File: src/rtl/code_epoch_counter.sv
// Chip-rate code-phase counter: counts chip strobes modulo the C/A code length,
// emits 1 ms and nav-bit epoch pulses, and swallows strobes on slew commands.
module code_epoch_counter #(
    parameter int CHIP_WIDTH = 10,
    parameter int CODE_LEN   = 1023,
    parameter int BIT_MS     = 20,
    parameter int MS_WIDTH   = 5
) (
    input  logic                  clock,
    input  logic                  rst_n,
    input  logic                  chip_en,
    input  logic                  slew_valid,
    input  logic [CHIP_WIDTH-1:0] slew_chips,
    output logic                  slew_ready,
    input  logic                  bit_sync,
    output logic [CHIP_WIDTH-1:0] chip_cnt,
    output logic [MS_WIDTH-1:0]   ms_cnt,
    output logic                  epoch_1ms,
    output logic                  epoch_bit,
    output logic                  busy
);

    typedef enum logic [0:0] {
        IDLE = 1'b0,
        SLEW = 1'b1
    } state_t;

    state_t                state_r;
    logic [CHIP_WIDTH-1:0] chip_r;
    logic [MS_WIDTH-1:0]   ms_r;
    logic [CHIP_WIDTH-1:0] remaining_r;
    logic                  epoch_1ms_r;
    logic                  epoch_bit_r;
    logic                  busy_r;
    logic                  ready_r;

    logic                  code_wrap_s;
    logic                  bit_wrap_s;
    logic                  last_swallow_s;

    // Wrap and slew-exit detection against explicit terminal counts.
    always_comb begin
        code_wrap_s    = (chip_r == CHIP_WIDTH'(CODE_LEN - 1));
        bit_wrap_s     = (ms_r == MS_WIDTH'(BIT_MS - 1));
        last_swallow_s = (remaining_r == CHIP_WIDTH'(1));
    end

    // Main FSM with counters and registered status/epoch outputs.
    always_ff @(posedge clock or negedge rst_n) begin
        if (!rst_n) begin
            state_r     <= IDLE;
            chip_r      <= '0;
            ms_r        <= '0;
            remaining_r <= '0;
            epoch_1ms_r <= 1'b0;
            epoch_bit_r <= 1'b0;
            busy_r      <= 1'b0;
            ready_r     <= 1'b1;
        end else begin
            epoch_1ms_r <= 1'b0;
            epoch_bit_r <= 1'b0;
            case (state_r)
                IDLE: begin
                    // The strobe in the accept cycle still counts.
                    if (chip_en) begin
                        if (code_wrap_s) begin
                            chip_r      <= '0;
                            epoch_1ms_r <= 1'b1;
                            if (bit_wrap_s) begin
                                ms_r        <= '0;
                                epoch_bit_r <= 1'b1;
                            end else begin
                                ms_r <= ms_r + MS_WIDTH'(1);
                            end
                        end else begin
                            chip_r <= chip_r + CHIP_WIDTH'(1);
                        end
                    end
                    if (slew_valid && (slew_chips != '0)) begin
                        remaining_r <= slew_chips;
                        state_r     <= SLEW;
                        busy_r      <= 1'b1;
                        ready_r     <= 1'b0;
                    end
                end
                SLEW: begin
                    if (chip_en) begin
                        remaining_r <= remaining_r - CHIP_WIDTH'(1);
                        if (last_swallow_s) begin
                            state_r <= IDLE;
                            busy_r  <= 1'b0;
                            ready_r <= 1'b1;
                        end
                    end
                end
                default: begin
                    state_r     <= IDLE;
                    remaining_r <= '0;
                    busy_r      <= 1'b0;
                    ready_r     <= 1'b1;
                end
            endcase
            // Bit realignment overrides any ms advance or bit wrap this edge.
            if (bit_sync) begin
                ms_r        <= '0;
                epoch_bit_r <= 1'b0;
            end
        end
    end

    assign chip_cnt   = chip_r;
    assign ms_cnt     = ms_r;
    assign epoch_1ms  = epoch_1ms_r;
    assign epoch_bit  = epoch_bit_r;
    assign busy       = busy_r;
    assign slew_ready = ready_r;

endmodule
File: config.mk
export PLATFORM = asap7
export DESIGN_NAME = code_epoch_counter
export DESIGN_NICKNAME = d
export VERILOG_FILES = /design/src/rtl/code_epoch_counter.sv
export SDC_FILE = /design/constraint.sdc
export NUM_CORES = 1
export LEC_CHECK = 0
export CAP_MARGIN = 20
export CELL_PAD_IN_SITES_DETAIL_PLACEMENT = 1
export CELL_PAD_IN_SITES_GLOBAL_PLACEMENT = 1
export CORE_UTILIZATION = 33
export CORNER = BC
export CTS_BUF_LIST = BUFx16f_ASAP7_75t_R
export CTS_CLUSTER_DIAMETER = 25
export DETAILED_ROUTE_END_ITERATION = 6
export DONT_BUFFER_PORTS = 1
export PLACE_DENSITY_LB_ADDON = 0.1
export SYNTH_ARGS = -nofsm -noshare
export SYNTH_HDL_FRONTEND = slang
export SYNTH_SLANG_ARGS = --single-unit
File: constraint.sdc
# times in ps, capacitances in fF
create_clock -name clock -period 590 [get_ports clock]
set_input_delay 118 -clock clock [delete_from_list [all_inputs] [get_ports clock]]
set_output_delay 118 -clock clock [all_outputs]
set_load 2 [all_outputs]
File: asap7_excerpts/config.mk
# Excerpt of asap7/config.mk
# The design's config.mk overrides what is set with ?=.
export DONT_USE_CELLS          = *x1p*_ASAP7* *xp*_ASAP7*
export DONT_USE_CELLS          += SDF* ICG*
export IO_PLACER_H             ?= M4
export IO_PLACER_V             ?= M5
export MIN_ROUTING_LAYER       ?= M2
export MIN_CLK_ROUTING_LAYER   ?= M4
export MAX_ROUTING_LAYER       ?= M7
File: asap7_excerpts/tech.lef
# Excerpt of asap7/lef/asap7_tech_1x_201209.lef
LAYER M2
  TYPE ROUTING ;
  DIRECTION HORIZONTAL ;
  WIDTH 0.018 ;
  PITCH 0.045 0.036 ;
END M2
LAYER M3
  TYPE ROUTING ;
  DIRECTION VERTICAL ;
  PITCH 0.036 ;
  WIDTH 0.018 ;
END M3
LAYER M4
  TYPE ROUTING ;
  DIRECTION HORIZONTAL ;
  PITCH 0.048 ;
  WIDTH 0.024 ;
END M4
LAYER M5
  TYPE ROUTING ;
  DIRECTION VERTICAL ;
  PITCH 0.048 ;
  WIDTH 0.024 ;
END M5
LAYER M6
  TYPE ROUTING ;
  DIRECTION HORIZONTAL ;
  PITCH 0.064 ;
  WIDTH 0.032 ;
END M6
LAYER M7
  TYPE ROUTING ;
  DIRECTION VERTICAL ;
  PITCH 0.064 ;
  WIDTH 0.032 ;
  TYPE ROUTING ;
  DIRECTION VERTICAL ;
END M7
# Excerpt of asap7/lef/asap7sc7p5t_28_R_1x_220121a.lef
SITE asap7sc7p5t
  CLASS CORE ;
  SIZE 0.054 BY 0.270 ;
END asap7sc7p5t
File: asap7_excerpts/setRC.tcl
# Excerpt of asap7/setRC.tcl
# kohm/um and fF/um, for estimates until the routed wires are extracted.
set_layer_rc -layer M2 -resistance 4.62311E-02 -capacitance 1.84542E-01
set_layer_rc -layer M3 -resistance 3.63251E-02 -capacitance 1.53955E-01
set_layer_rc -layer M4 -resistance 2.03083E-02 -capacitance 1.89434E-01
set_layer_rc -layer M5 -resistance 1.93005E-02 -capacitance 1.71593E-01
set_layer_rc -layer M6 -resistance 1.18619E-02 -capacitance 1.76146E-01
set_layer_rc -layer M7 -resistance 1.25311E-02 -capacitance 1.47030E-01
set_wire_rc -signal -resistance 3.23151E-02 -capacitance 1.73323E-01
set_wire_rc -clock -resistance 5.13971E-02 -capacitance 1.44549E-01
File: asap7_excerpts/cells.lib
/* Excerpt of the cell library that the flow read, with its values unchanged. It holds, for a
   selection of cell families, the type with the most instances after synthesis (run 1). It also
   covers part of the worst setup path after layout (run 1). Some of that path's arcs have their
   delay table, in full. The other tables are samples, cut to their first index points. All files
   have the units and conditions of the first. Other cells, attributes and tables are omitted. */
/* asap7/lib/NLDM/asap7sc7p5t_AO_RVT_FF_nldm_211120.lib.gz */
library (asap7sc7p5t_AO_RVT_FF_nldm_211120) {
  delay_model : table_lookup;
  capacitive_load_unit (1,ff);
  leakage_power_unit : "1pW";
  time_unit : "1ps";
  voltage_unit : "1V";
  nom_temperature : 0;
  nom_voltage : 0.77;
  operating_conditions (PVT_0P77V_0C) {
    process : 1;
    temperature : 0;
    voltage : 0.77;
  }
  cell (AO21x1_ASAP7_75t_R) {
    area : 0.08748;
    leakage_power () {
      value : 82.0151;
    }
    pin (Y) {
      direction : output;
      function : "(A1 * A2) + (B)";
    }
    pin (A1) {
      direction : input;
      capacitance : 0.620008;
    }
    pin (A2) {
      direction : input;
      capacitance : 0.634173;
    }
    pin (B) {
      direction : input;
      capacitance : 0.634463;
    }
  }
}
/* asap7/lib/NLDM/asap7sc7p5t_INVBUF_RVT_FF_nldm_220122.lib.gz */
library (asap7sc7p5t_INVBUF_RVT_FF_nldm_211120) {
  cell (INVx1_ASAP7_75t_R) {
    area : 0.04374;
    leakage_power () {
      value : 32.6162;
    }
    pin (Y) {
      direction : output;
      function : "!A";
    }
    pin (A) {
      direction : input;
      capacitance : 0.683716;
    }
  }
}
/* asap7/lib/NLDM/asap7sc7p5t_SIMPLE_RVT_FF_nldm_211120.lib.gz */
library (asap7sc7p5t_SIMPLE_RVT_FF_nldm_250407) {
  lu_table_template (delay_template_7x7) {
    variable_1 : input_net_transition;
    variable_2 : total_output_net_capacitance;
  }
  cell (AND3x1_ASAP7_75t_R) {
    area : 0.08748;
    cell_leakage_power : 64.4823;
    leakage_power () {
      value : 64.4823;
    }
    pin (Y) {
      direction : output;
      function : "(A * B * C)";
    }
    pin (A) {
      direction : input;
      capacitance : 0.653322;
    }
    pin (B) {
      direction : input;
      capacitance : 0.612447;
    }
    pin (C) {
      direction : input;
      capacitance : 0.645417;
    }
  }
  cell (NAND2x1_ASAP7_75t_R) {
    area : 0.08748;
    cell_leakage_power : 73.0228;
    leakage_power () {
      value : 73.0228;
    }
    pin (Y) {
      direction : output;
      function : "(!A) + (!B)";
      timing () {
        related_pin : "A";
        timing_sense : negative_unate;
        timing_type : combinational;
        cell_rise (delay_template_7x7) {
          index_1 ("5, 10, 20, 40, 80, 160, 320");
          index_2 ("0.72, 1.44, 2.88, 5.76, 11.52, 23.04, 46.08");
          values ( \
            "7.75494, 9.7572, 13.6493, 21.2951, 36.4812, 66.7706, 127.311", \
            "9.39398, 11.4082, 15.3268, 23.0008, 38.2052, 68.507, 129.047", \
            "12.2943, 14.6909, 18.764, 26.4519, 41.6977, 72.0438, 132.584", \
            "16.4925, 19.5726, 24.8797, 33.49, 48.736, 79.0879, 139.679", \
            "22.6271, 26.6672, 33.6571, 44.9163, 62.784, 93.2773, 153.858", \
            "31.9254, 37.2873, 46.4897, 61.2265, 84.8613, 121.191, 182.38", \
            "47.13, 54.009, 65.6682, 85.2453, 116.418, 164.373, 238.201" \
          );
        }
      }
    }
    pin (A) {
      direction : input;
      capacitance : 1.07898;
    }
    pin (B) {
      direction : input;
      capacitance : 1.08055;
    }
  }
  cell (OR5x1_ASAP7_75t_R) {
    area : 0.11664;
    pin (Y) {
      direction : output;
      function : "(A) + (B) + (C) + (D) + (E)";
      timing () {
        related_pin : "C";
        timing_sense : positive_unate;
        timing_type : combinational;
        cell_rise (delay_template_7x7) {
          index_1 ("5, 10, 20, 40, 80, 160, 320");
          index_2 ("0.72, 1.44, 2.88, 5.76, 11.52, 23.04, 46.08");
          values ( \
            "13.8513, 16.0881, 20.1384, 27.8426, 43.0112, 73.23, 133.572", \
            "15.4274, 17.6631, 21.7164, 29.4262, 44.6086, 74.8185, 135.167", \
            "18.3296, 20.5543, 24.601, 32.3127, 47.5013, 77.7296, 138.109", \
            "22.4166, 24.6937, 28.7799, 36.5204, 51.7098, 81.951, 142.3", \
            "27.6535, 30.0212, 34.1466, 41.8662, 57.0771, 87.3589, 147.729", \
            "33.9277, 36.5111, 40.7651, 48.5181, 63.6867, 93.993, 154.435", \
            "40.8382, 43.8034, 48.4172, 56.3162, 71.4664, 101.803, 162.148" \
          );
        }
      }
    }
    pin (A) {
      direction : input;
      capacitance : 0.56734;
    }
    pin (B) {
      direction : input;
      capacitance : 0.522478;
    }
    pin (C) {
      direction : input;
      capacitance : 0.520474;
    }
    pin (D) {
      direction : input;
      capacitance : 0.52088;
    }
    pin (E) {
      direction : input;
      capacitance : 0.561649;
    }
  }
}
/* asap7/lib/NLDM/asap7sc7p5t_SEQ_RVT_FF_nldm_220123.lib */
library (asap7sc7p5t_SEQ_RVT_FF_nldm_220123) {
  power_lut_template (passive_power_template_7x1) {
    variable_1 : input_transition_time;
  }
  cell (DFFASRHQNx1_ASAP7_75t_R) {
    area : 0.37908;
    leakage_power () {
      value : 190.671;
    }
    pin (QN) {
      direction : output;
      function : "IQN";
    }
    pin (CLK) {
      direction : input;
      capacitance : 0.503152;
      internal_power () {
        when : "(!D * !RESETN * !SETN * !QN)";
        rise_power (passive_power_template_7x1) {
          index_1 ("5, 10");
          values ( \
            "0.3345, 0.32966" \
          );
        }
      }
    }
    pin (D) {
      direction : input;
      capacitance : 0.623429;
    }
    pin (RESETN) {
      direction : input;
      capacitance : 0.802909;
    }
    pin (SETN) {
      direction : input;
      capacitance : 1.16446;
    }
    ff (IQN,IQNN) {
      clear : "!SETN";
      clocked_on : "CLK";
      next_state : "!D";
      preset : "!RESETN";
    }
  }
}
Word level (Yosys, flattened, before mapping)
Cells that the tools add are included.
{ "word_totals": {"ff_bits": 30, "input_bits": 15, "out_inout_bits": 19, "elab_cells": 56} }
{ "op_classes": {"add_sub_neg": 3, "eq_ne": 7, "n_mux": 29, "n_bitwise": 1, "reduce_logical": 8} }
{ "op_table": {"columns": ["operator", "count"], "rows": [
  ["2-to-1 mux 10 bit", 3],
  ["2-to-1 mux 5 bit", 5],
  ["one-hot mux 10 bit (2 select lines)", 1],
  ["2-to-1 mux 1 bit", 17],
  ["adder 10 x 1 -> 10 bit (second input constant)", 1],
  ["== test 10 x 1 -> 1 bit (second input constant)", 1],
  ["== test 10 bit (second input constant)", 1],
  ["nonzero test 10 bit", 1],
  ["subtractor 10 x 1 -> 10 bit (second input constant)", 1],
  ["!= test 2 bit (second input constant)", 3],
  ["one-hot mux 1 bit (2 select lines)", 3],
  ["AND reduction 3 bit", 2],
  ["adder 5 x 1 -> 5 bit (second input constant)", 1],
  ["== test 5 bit (second input constant)", 1],
  ["AND reduction 2 bit", 2],
  ["nonzero test 2 bit", 2],
  ["!= test 2 x 1 -> 1 bit (second input constant)", 1],
  ["logical AND 1 bit", 1],
  ["NOT 1 bit", 1]
]} }

Depth between registers and ports, before layout
Gate-level depths: netlist (run 1).
{ "depth": {"word_depth": 6, "depth_mapped": 7, "depth_no_buf": 5} }

Least setup slack after synthesis (run 1)
Ideal clock, no wire load.
{ "synth_timing": {"kind": "in2reg", "start": "input slew_chips[5]", "end": "register remaining_r[2]", "setup_time_ps": 14.8, "arrival_time_ps": 252.9, "required_time_ps": 575.2, "path_slack_ps": 322.3, "path_stages": 7, "n_path_buf": 2, "cell_sequence": "OR4x1 -> OA31x2 -> OR2x2 -> BUFx2 -> BUFx2 -> AOI21x1 -> AO21x1"} }
{ "synth_via": {"elab_chain_cells": 4} }
{ "synth_rtl": {"columns": ["item", "line_no", "rtl"], "rows": [
  ["start, declared", "13", "input logic [CHIP_WIDTH-1:0] slew_chips,"],
  ["nonzero test 10 bit", "79", "if (slew_valid && (slew_chips != '0)) begin"],
  ["logical AND 1 bit", "79", null],
  ["!= test 2 bit (no line)", null, null],
  ["AND reduction 2 bit (no line)", null, null],
  ["end signal, assigned", "80", "remaining_r <= slew_chips;"],
  ["end signal, assigned", "88", "remaining_r <= remaining_r - CHIP_WIDTH'(1);"],
  ["end, declared", "31", "logic [CHIP_WIDTH-1:0] remaining_r;"]
]} }
No other way between the ends.
A chain may end at the register's enable or synchronous reset.

Worst setup path in the final report (run 1)
{ "layout_timing": {"start": "register state_r", "end": "register ms_r[4], in the netlist ms_cnt[4]"} }
{ "layout_via": {"elab_chain_cells": 2} }
{ "layout_rtl": {"columns": ["item", "line_no", "rtl"], "rows": [
  ["start, declared", "28", "state_t state_r;"],
  ["start signal, assigned", "51", "state_r <= IDLE;"],
  ["start signal, assigned", "81", "state_r <= SLEW;"],
  ["start signal, assigned", "90", "state_r <= IDLE;"],
  ["!= test 2 bit (no line)", null, null],
  ["AND reduction 3 bit (no line)", null, null],
  ["end signal, assigned", "73", "ms_r <= ms_r + MS_WIDTH'(1);"],
  ["end, declared", "30", "logic [MS_WIDTH-1:0] ms_r;"]
]} }
No other way between the ends.

Cells and area after synthesis (run 1), for the excerpt's cell types
{ "synth_cells_by_type": {"columns": ["lib_cell", "count", "area_um2"], "rows": [
  ["DFFASRHQNx1", 30, 11.372],
  ["INVx1", 29, 1.268],
  ["AND3x1", 18, 1.575],
  ["AO21x1", 17, 1.487],
  ["NAND2x1", 8, 0.700],
  ["OR5x1", 5, 0.583],
  ["other types (25)", 73, 7.873],
  ["all cells", 180, 24.859]
]} }

Slew, load and delay along the final worst setup path (run 1)
Loads are pin plus wire capacitance. Wire resistance can move a delay away from a plain table lookup.
{ "layout_path_start": {"kind": "reg2reg", "launch_clk_at_ps": 30.2} }
{ "layout_arcs": {"columns": ["lib_cell", "pins", "edges", "input_wire_delay_ps", "input_transition_ps", "load_cap_fF", "cell_delay_ps", "out_arrival_ps"], "rows": [
  ["DFFASRHQNx1", "CLK->QN", "rise->fall", 0.0, 7.1, 18.86, 88.1, 118.3],
  ["NAND2x1", "A->Y", "fall->rise", 3.7, 109.8, 4.85, 46.9, 168.9],
  ["OR5x1", "C->Y", "rise->rise", 0.4, 56.2, 8.43, 45.4, 214.7],
  ["NOR3x1", "C->Y", "rise->fall", 0.7, 55.2, 3.90, 31.2, 246.6],
  ["AO21x1", "A1->Y", "fall->fall", 0.3, 36.4, 1.42, 24.2, 271.1],
  ["AOI21x1", "A1->Y", "fall->rise", 0.1, 11.2, 0.70, 8.1, 279.4]
]} }
{ "layout_path_end": {"arrival_time_ps": 279.4, "required_time_ps": 606.4, "path_slack_ps": 327.0} }

==> metrics.txt, run 1 <==
Worst-Margin Slew=126 ps; Clock Tree Buf Depth=2; post-DP HPWL=381 um; count of final hold-check violations=0; fin nets=226; drt first pass iters=2; Mapped Cells=180; GR Layer Usage M4=2.70%; CTS sink cnt=30; fin area=29.3 um2; Pleak=15.5 nW; GRT M2 Usage=12.6%; postcts setup bufs=0; GRT Max-Usage Layer=M2; I/O Buffers=0; Internal Power=0.165 mW; wire length per cell=1.86 um; PostCTS Resize Cnt=0; combinational share of power=12.3%; Peak VDD IR=2.35 mV; CP startpoint kind=flip-flop; worst hold-check path type=reg -> reg; CP max FO=22; clock share of power=50.1%; # fillers=439; Synth cell types=31; largest net degree at the start of global routing=31; WL final=509 um; CP Capture Type=flip-flop; synthesized area per cell=0.138 um2; arrival time at the worst endpoint=279 ps; register area=11.4 um2; fin cells=274; CTS buffer count=5; Final ANT Viol Nets=0; Worst-path clk slew=7 ps; Switching Share=27.5%; M3 usage in global routing=10.6%; Synth Warn #=1; # DRC=0; # hold bufs at CTS=0; Area after DPL=27.5 um2; vias per cell=6.34; #FFs+latches synth=30; via count=1,736; GPL Wtd Cong=0.540; fmax=3800 MHz; GRT Overall Usage=5.71%; Die Area=114 um2; clock skew=1.83 ps; fin crit period=263 ps; row count=31; Multi-input gate area=11.7 um2; Sw Pwr=0.0625 mW; status=complete, no violations; Post-Place Cells=266; Crit path required time=606 ps; Core Region=72.3 um2; Max-slew headroom=60.5%; RSZ-0062 raised after global routing=false; Top Ports=34; Die Wd=10.7 um; CP Class=reg -> reg; register area share after synthesis=45.7%; P per Cell Area=7780 nW/um2; area grow syn2layout=17.7%; Clk Latency, worst-skew pair=31 ps; Starting Density=34.4%; ANT cells=0; 1st-iter DRT viols=52; share of cells above drive strength 1=16.5%; final count of negative-setup-slack endpoints=0; MaxCap Viol Count=0; Tcrit/Tclk final=44.6%; vias in the first global route=1,650; Post-Synthesis Cell Area=24.9 um2; # H-tree levels=2; GRT overflow=0; TritonCTS clock tree=built; global-route wire length before repair=815 um; Slew Viols, Final=0; root buffer cell=BUFx16f; setup TNS=0 ps; Flop pwr share=37.6%; die height=10.7 um
[metrics by stage]
stage / util [%] / setup slack (ps) / hold slack (ps) / total power, mW
2_1_floorplan: - / 322 / 36.9 / 0.110
3_3_place_gp: 38.0 / 323 / 38.1 / 0.114
3_5_place_dp: 38.0 / 321 / 38.8 / 0.114
4_1_cts: 40.5 / 328 / 39.0 / 0.229
5_1_grt: 40.5 / 315 / 40.1 / 0.234
6_report: 40.5 / 327 / 38.7 / 0.228
[layout by cell type (no fill, tap or decap), types with 2 or more instances in the layout]
| cell | Yosys | final |
|---|---|---|
| AO22x1 | 5 | 5 |
| INVx1 | 29 | 30 |
| AND2x2 | 9 | 9 |
| NAND2x1 | 8 | 8 |
| AO21x1 | 17 | 17 |
| OR2x2 | 7 | 7 |
| OR4x1 | 4 | 4 |
| AND3x1 | 18 | 18 |
| OAI21x1 | 6 | 6 |
| BUFx16f | 0 | 5 |
| OAI22x1 | 2 | 2 |
| AND5x1 | 2 | 2 |
| OA211x2 | 2 | 2 |
| INVx2 | 1 | 3 |
| OR3x1 | 3 | 3 |
| AOI21x1 | 6 | 6 |
| TIEHIx1 | 1 | 30 |
| XNOR2x2 | 2 | 2 |
| OA21x2 | 4 | 4 |
| DFFASRHQNx1 | 30 | 30 |
| OR5x1 | 5 | 5 |
| AND4x1 | 4 | 4 |
| NOR2x1 | 3 | 3 |
[critical path, cell delays in order (launching register included)]
cell and delay [ps]:
DFFASRHQNx1 88, NAND2x1 47, OR5x1 45, NOR3x1 31, AO21x1 24, AOI21x1 8
[flip-flops by register name, summed over array words and instances, names as in the netlist]
register / flops
busy: 1
chip_cnt: 10
epoch_1ms: 1
epoch_bit: 1
ms_cnt: 5
remaining_r: 10
slew_ready: 1
state_r: 1
[Yosys cell counts]
master,number,area (um2)
OR3x1,3,0.262
OAI22x1,2,0.292
TIEHIx1,1,0.0437
AOI21x1,6,0.700
AND2x2,9,0.787
INVx1,29,1.27
XNOR2x2,2,0.321
OA21x2,4,0.408
OR2x2,7,0.612
BUFx2,4,0.292
AND4x1,4,0.408
AO22x1,5,0.656
OA211x2,2,0.233
OAI21x1,6,0.700
AND5x1,2,0.233
OR4x2,1,0.117
XNOR2x1,1,0.175
OR2x4,1,0.117
AND3x1,18,1.57
NAND2x1,8,0.700
NOR3x1,1,0.160
AO32x1,1,0.117
OR5x1,5,0.583
BUFx6f,1,0.146
OR4x1,4,0.408
AO21x1,17,1.49
NOR2x1,3,0.262
AOI22x1,1,0.146
DFFASRHQNx1,30,11.4
INVx2,1,0.0583
OA31x2,1,0.219
[worst paths after layout]
| check | start | to | slack, ps | cells after the start |
|---|---|---|---|---|
| min in group asynchronous | rst_n | chip_cnt[5]$_DFFE_PN0P_ | 69 | 0 |
| min | busy$_DFFE_PN0P_ | busy$_DFFE_PN0P_ | 39 | 1 |
| max in group asynchronous | rst_n | slew_ready$_DFFE_PN1P_ | 501 | 0 |
| min reg2reg | busy$_DFFE_PN0P_ | busy$_DFFE_PN0P_ | 39 | 1 |
| max reg2reg | state_r$_DFF_PN0_ | ms_cnt[4]$_DFFE_PN0P_ | 327 | 5 |
| max | state_r$_DFF_PN0_ | ms_cnt[4]$_DFFE_PN0P_ | 327 | 5 |
[area by class of cell]
type / count / share of cell area [%]
clock buffers: 5 / 5.48
multi-input cells: 114 / 39.9
well taps: 62 / 6.18
inverters: 30 / 4.53
flip-flops and latches: 30 / 38.9
clock inverters: 3 / 0.548
tie cells: 30 / 4.48
[power by group through the flow]
stage | clock [mW] | sequential, mW | combinational (mW)
2_1_floorplan | 0 | 0.0841 | 0.0263
3_3_place_gp | 0 | 0.0862 | 0.0274
3_5_place_dp | 0 | 0.0861 | 0.0279
4_1_cts | 0.116 | 0.0854 | 0.0279
5_1_grt | 0.118 | 0.0863 | 0.0295
6_report | 0.114 | 0.0856 | 0.0279
[layer usage]
| layer | part of all wire [%] | wire, um | vias up |
|---|---|---|---|
| M1 | - | - | 652 |
| M2 | 39 | 201 | 989 |
| M3 | 47 | 239 | 73 |
| M4 | 8.6 | 44 | 22 |
| M5 | 4.7 | 24 | 0 |
| M6 | 0 | 0 | 0 |
| M7 | 0 | 0 | - |
[logic make-up after synthesis]
logic type             synth area share [%]
other                                 0.176
flip-flops                             45.7
AO/OA/AOI/OAI                          19.9
buffers and inverters                  7.10
AND/OR/NAND/NOR                        25.0
XOR/XNOR                               1.99
Note: power is estimated with default switching activity, not from simulation.
==> inputs of run 2 (changes only) <==
--- a/config.mk
+++ b/config.mk
@@ -5,6 +5,7 @@
 export SDC_FILE = /design/constraint.sdc
 export NUM_CORES = 1
 export LEC_CHECK = 0
+export ABC_AREA = 1
 export CAP_MARGIN = 20
 export CELL_PAD_IN_SITES_DETAIL_PLACEMENT = 1
 export CELL_PAD_IN_SITES_GLOBAL_PLACEMENT = 1
==> constraint.sdc (replaced) <==
# times in ps, capacitances in fF
create_clock -name clock -period 230 [get_ports clock]
set_input_delay 46 -clock clock [delete_from_list [all_inputs] [get_ports clock]]
set_output_delay 46 -clock clock [all_outputs]
set_load 2 [all_outputs]
==> metrics.txt, run 2 <==
status=complete, no violations; area grow syn2layout=16.5%; TritonCTS clock tree=built; I/O Buffers=0 (unchanged); # DRC=0 (unchanged); Die Area=138 um2 (+21%); WL final=598 um (+17%); GRT M2 Usage=11.7% (-0.89 points); fmax=5210 MHz (+37%); Clock Tree Buf Depth=2 (unchanged); Starting Density=34.2% (-0.19 points); P per Cell Area=31,200 nW/um2 (+300%); Synth async-reset ratio=100% (unchanged); Die Wd=11.7 um (+9.8%); drt first pass iters=2 (unchanged); M3 usage in global routing=12.6% (+2.0 points); Tcrit/Tclk final=83.4% (+39 points); Post-Synthesis Cell Area=31.2 um2 (+26%); PostCTS Resize Cnt=0 (unchanged); CP startpoint kind=flip-flop; # fillers=592 (+35%); fin crit period=192 ps (-71.2 ps); Synth top area share=36.4% (-9.3 points); setup TNS=0 ps (unchanged); Synth Warn #=1 (unchanged); wire length per cell=1.70 um (-8.3%); share of cells above drive strength 1=18.5% (+2.0 points); largest net degree at the start of global routing=31 (unchanged); most instantiated cells after synthesis=42 x NAND2x1, 37 x INVx1, 32 x NOR2x1; Mapped Cells=243 (+35%); Top Ports=34 (unchanged); row count=35 (+13%); commonest non-fill, non-tap cell in the layout=NAND2x1; CTS buffer count=5 (unchanged); Max-slew headroom=66.3% (+5.7 points); top_reg_cell synth=DFFASRHQNx1; MaxCap Viol Count=0 (unchanged); vias per cell=5.71 (-9.9%); total power=1.14 mW (+400%); post-DP HPWL=467 um (+22%); CP Class=reg -> reg; Pleak=19.3 nW (+25%); Crit path required time=247 ps (-360 ps); Peak VDD IR=6.14 mV (+160%); postcts setup bufs=0 (unchanged); Clk Latency, worst-skew pair=31 ps (about the same); register area share after synthesis=36.4% (-9.3 points); final count of negative-setup-slack endpoints=0 (unchanged); Core Util, Final=39.8% (-0.64 points); worst hold-check path type=in -> reg; Final ANT Viol Nets=0 (unchanged); vias in the first global route=2,085 (+26%); Core Region=91.3 um2 (+26%); GRT overflow=0 (unchanged); CTS sink cnt=30 (unchanged); global-route wire length before repair=999 um (+23%); clock skew=2.10 ps (+0.278 ps); arrival time at the worst endpoint=208 ps (-71 ps); count of final hold-check violations=0 (unchanged); RSZ-0062 raised after global routing=false; Synth cell types=29 (-6.5%); fin cells=351 (+28%); Post-Place Cells=342 (+29%); CP Capture Type=flip-flop; # hold bufs at CTS=1 (+1); Slew Viols, Final=0 (unchanged); ANT cells=0 (unchanged); most frequent cells in the layout=42 x NAND2x1, 38 x INVx1, 32 x NOR2x1; GPL Wtd Cong=0.513 (-4.9%); cell with the most instances after synthesis=NAND2x1; Worst-path clk slew=7 ps (about the same); fin nets=295 (+31%); 1st-iter DRT viols=31 (-40%); area leader, netlist=DFFASRHQNx1; root buffer cell=BUFx16f; GRT Overall Usage=5.79% (+0.080 points); via count=2,004 (+15%); die height=11.7 um (+9.8%); Synth area leaders=DFFASRHQNx1 36%, NAND2x1 12%, NOR2x1 9.0%; CP max FO=6 (-73%); #FFs+latches synth=30 (unchanged); GR Layer Usage M4=1.85% (-0.85 points); synthesized area per cell=0.129 um2 (-6.9%); # H-tree levels=2 (unchanged); GRT Max-Usage Layer=M3; Worst-Margin Slew=108 ps (-18.4 ps)
## run 2: changes by cell type after synthesis, moves of 5 or more
cell,change
AND3x1,-16
AO21x1,-6
AO22x1,-5
INVx1,+8
NAND2x1,+34
NOR2x1,+29
NOR2x2,+6
OAI21x1,+18
OR5x1,-5
XOR2x2,+5
## run 2: through the flow
step | hold slack (ps) | area (um2) | worst slack (ps)
4_1_cts | 26.9 | 36.4 | 36.5
2_1_floorplan | 20.2 | 32.5 | 51.9
3_5_place_dp | 30.2 | 34.5 | 39.5
3_3_place_gp | 30.0 | 34.5 | 39.6
5_1_grt | 28.5 | 36.4 | 26.2
6_report | 28.0 | 36.4 | 38.2
## run 2: kinds of logic (layout without fill, tap and decap cells)
logic type | count (synthesis) | count (layout) | synth area share (%)
other | 1 | 30 | 0.140
DFF | 30 | 30 | 36.4
xor gates and xnor gates | 5 | 5 | 2.57
and+or+nand+nor | 112 | 112 | 35.3
buffers and inverters | 46 | 55 | 7.75
AOI/OAI and AO/OA | 49 | 49 | 17.8
## run 2: path summary, 6_finish.rpt
kind,startpoint,to,slack [ps],cells after the start
max in group asynchronous,rst_n,slew_ready$_DFFE_PN1P_,155,1
setup / recovery,state_r$_DFF_PN0_,chip_cnt[7]$_DFFE_PN0P_,38,7
hold / removal,slew_chips[4],remaining_r[4]$_DFFE_PN0P_,28,3
setup reg to reg,state_r$_DFF_PN0_,chip_cnt[7]$_DFFE_PN0P_,38,7
hold reg to reg,busy$_DFFE_PN0P_,busy$_DFFE_PN0P_,38,1
min in group asynchronous,rst_n,remaining_r[5]$_DFFE_PN0P_,32,1
## run 2: cell type report
| class | count | area [um2] | area share [%] |
|---|---|---|---|
| Tie cell | 30 | 1.31 | 3.61 |
| Clock buffer | 5 | 1.60 | 4.41 |
| Multi-Input combinational cell | 166 | 17.4 | 47.8 |
| Tap cell | 70 | 2.04 | 5.61 |
| Timing Repair Buffer | 3 | 0.248 | 0.681 |
| Inverter | 44 | 2.25 | 6.17 |
| Sequential cell | 30 | 11.4 | 31.3 |
| Clock inverter | 3 | 0.160 | 0.441 |
## run 2: routing by layer
metal  part of all wire, %  up-vias  routed length, um
M3                      53       60                314
M2                      37     1126                222
M7                       0        -                  0
M5                     4.0        0                 24
M1                       -      795                  -
M6                       0        0                  0
M4                     6.2       23                 37
## run 2: where the power goes
group | switching [mW] | internal, mW | leakage [nW]
sequential | 0.0973 | 0.265 | 3.40
combinational | 0.279 | 0.200 | 14.2
clock | 0.0932 | 0.201 | 1.71
## run 2: critical path, cell delays in order, from the launching register on
cell and delay [ps]:
DFFASRHQNx1 54, NAND2x2 25, INVx1 24, NAND2x1 23, NOR2x1 20, INVx1 11, OAI21x1 11, NOR2x2 8
==> inputs of run 3 (changes only) <==
--- a/config.mk
+++ b/config.mk
@@ -5,7 +5,7 @@
 export SDC_FILE = /design/constraint.sdc
 export NUM_CORES = 1
 export LEC_CHECK = 0
-export ABC_AREA = 1
+export ABC_AREA = 0
 export CAP_MARGIN = 20
 export CELL_PAD_IN_SITES_DETAIL_PLACEMENT = 1
 export CELL_PAD_IN_SITES_GLOBAL_PLACEMENT = 1
==> constraint.sdc (replaced) <==
# times in ps, capacitances in fF
create_clock -name clock -period 190 [get_ports clock]
set_input_delay 38 -clock clock [delete_from_list [all_inputs] [get_ports clock]]
set_output_delay 38 -clock clock [all_outputs]
set_load 2 [all_outputs]
==> metrics.txt, run 3 (synthesis gave the netlist of run 1 again) <==
status=complete, but fails checks; failing checks=negative setup slack; area grow syn2layout=31.8%; total power=0.729 mW (-36%); share of cells above drive strength 1=30.4% (+12 points); Internal Power=0.530 mW (-21%); M2 wire length=226 um (+1.8%); Post-Place Cells=291 (-15%); combinational share of power=18.0% (-24 points); clock share of power=47.2% (+21 points); hold_sp=slew_chips[5]; row count=31 (-11%); post-layout worst setup margin=-10.3 ps (-48.5 ps); Top Ports=34 (unchanged); Die Area=114 um2 (-17%); Worst-path clk slew=7 ps (about the same); Max-slew headroom=69.2% (+2.9 points); # H-tree levels=2 (unchanged); TritonCTS clock tree=built; # DRC=0 (unchanged); largest net degree at the start of global routing=31 (unchanged); Peak VDD IR=7.78 mV (+27%); Sw Pwr=0.200 mW (-57%); 1st-iter DRT viols=19 (-39%); Die Wd=10.7 um (-8.9%); WL final=571 um (-4.5%); count of final hold-check violations=0 (unchanged); post-DP HPWL=430 um (-7.9%); GPL Wtd Cong=0.552 (+7.6%); r2r endpoint=ms_cnt[4]$_DFFE_PN0P_; GRT overflow=0 (unchanged); clock skew=2.28 ps (+0.179 ps); reg2reg path depth=5 (-2); Starting Density=34.4% (+0.19 points); fin cells=309 (-12%); Worst-Margin Slew=98.6 ps (-9.30 ps); CP Capture Type=flip-flop; die height=10.7 um (-8.9%); P per Cell Area=22,300 nW/um2 (-29%); Clk Latency, worst-skew pair=31 ps (about the same); RSZ-0062 raised after global routing=true; CP max FO=6 (unchanged); CTS buffer count=5 (unchanged); wire length per cell=1.85 um (+8.5%); setup TNS=-47.6 ps (-47.6 ps); Detail Route M3 WL=272 um (-13%); via count=1,921 (-4.1%); Flop pwr share=34.8% (+2.9 points); final count of negative-setup-slack endpoints=9 (+9); worst hold-check path type=in -> reg; CP startpoint kind=flip-flop; fmax=4990 MHz (-4.3%); Clock Tree Buf Depth=2 (unchanged); Switching Share=27.4% (-14 points); most frequent cells in the layout=33 x BUFx3, 31 x INVx1, 30 x DFFASRHQNx1, 30 x TIEHIx1, 18 x AND3x1; MaxCap Viol Count=0 (unchanged); Pleak=19.9 nW (+3.2%); Hold Crit Endpoint=remaining_r[5]$_DFFE_PN0P_; CTS sink cnt=30 (unchanged); Final ANT Viol Nets=0 (unchanged); Crit path required time=206 ps (-40 ps); root buffer cell=BUFx16f; arrival time at the worst endpoint=217 ps (+8 ps); commonest non-fill, non-tap cell in the layout=BUFx3; fin crit period=200 ps (+8.52 ps); vias per cell=6.22 (+8.9%); Slew Viols, Final=0 (unchanged); Hold Path Depth=2 (-1); global-route wire length before repair=918 um (-8.1%); GRT Overall Usage=6.42% (+0.63 points); drt first pass iters=2 (unchanged); I/O Buffers=0 (unchanged); Tcrit/Tclk final=105% (+22 points); Core Region=72.3 um2 (-21%); fin nets=262 (-11%); M4 wire len=48 um (+30%); CP Class=reg -> reg; launch point of the worst reg-to-reg path=chip_cnt[4]$_DFFE_PN0P_; hold slack=9.23 ps (-18.7 ps); R2R Setup Slk=-10 ps (-49 ps); vias in the first global route=1,905 (-8.6%); ANT cells=0 (unchanged)
==> run 3: changes by cell type in the layout (fill, tap and decap cells not counted), moves of 5 or more <==
cell and delta:
AO22x1 +5, BUFx3 +31, NOR2x2 -6, NAND2x1 -35, AND3x1 +16, INVx1 -7
NOR2x1 -29, AO21x1 +6, OAI21x1 -18, XOR2x2 -5
==> run 3: per-stage QoR <==
stage / cell area [um2] / util, % / worst slack [ps]
detailed placement: 29.9 / 41.4 / -19.0
floorplan: 26.3 / - / -22.2
finish: 32.8 / 45.3 / -10.3
global route: 32.8 / 45.3 / -15.7
CTS: 32.0 / 44.3 / -17.2
global placement: 29.9 / 41.4 / -15.1
==> run 3: worst max-delay path by stage <==
stage                                 start                     to  slack [ps]  cells after the start
finish              chip_cnt[4]$_DFFE_PN0P_  ms_cnt[4]$_DFFE_PN0P_         -10                      5
global route        chip_cnt[4]$_DFFE_PN0P_  ms_cnt[4]$_DFFE_PN0P_         -16                      5
CTS                 chip_cnt[6]$_DFFE_PN0P_  ms_cnt[2]$_DFFE_PN0P_         -17                      5
detailed placement  chip_cnt[5]$_DFFE_PN0P_  ms_cnt[2]$_DFFE_PN0P_         -19                      5
global placement    chip_cnt[5]$_DFFE_PN0P_  ms_cnt[4]$_DFFE_PN0P_         -15                      5
floorplan           chip_cnt[5]$_DFFE_PN0P_  ms_cnt[4]$_DFFE_PN0P_         -22                      6
==> run 3: worst max-delay path: stages (launching register included) <==
cell and delay [ps]:
DFFASRHQNx1 41, OR5x1 41, OR5x2 46, OR5x1 30
AO21x1 18, AOI21x1 8
==> run 3: metal layers <==
| metal | share of wire (%) | GRT usage, % | vias to the layer above |
|---|---|---|---|
| M7 | 0 | 0 | - |
| M6 | 0 | 0 | 0 |
| M5 | 4.0 | 2.03 | 0 |
| M4 | 8.4 | 2.63 | 20 |
| M3 | 48 | 12.5 | 91 |
| M2 | 40 | 14.2 | 1088 |
| M1 | - | - | 722 |
==> run 3: repair_timing <==
| item | 4_1_cts | 5_1_grt |
|---|---|---|
| setup buffers | 3 | 6 |
| hold buffers | 2 | 0 |
| gates resized for setup | 0 | 5 |
| pin swaps | 4 | 12 |
| endpoints found under the setup margin | 8 | 10 |
| cloned | 0 | 0 |
| endpoints found under the hold margin | 31 | 0 |
==> run 3: area by class of cell <==
type	instances	area, um2
timing repair buffer	36	3.18
inverter	30	1.33
sequential	30	11.4
multi-input combinational	114	12.1
tap	62	1.81
tie	30	1.31
clock inverter	2	0.0875
fill	470	39.5
clock buffer	5	1.60
==> run 3: power groups by stage <==
stage	clock [mW]	sequential, mW	combinational (mW)
2_1_floorplan	0	0.264	0.0829
3_3_place_gp	0	0.257	0.122
3_5_place_dp	0	0.256	0.124
4_1_cts	0.351	0.254	0.130
5_1_grt	0.358	0.256	0.138
6_report	0.344	0.254	0.131
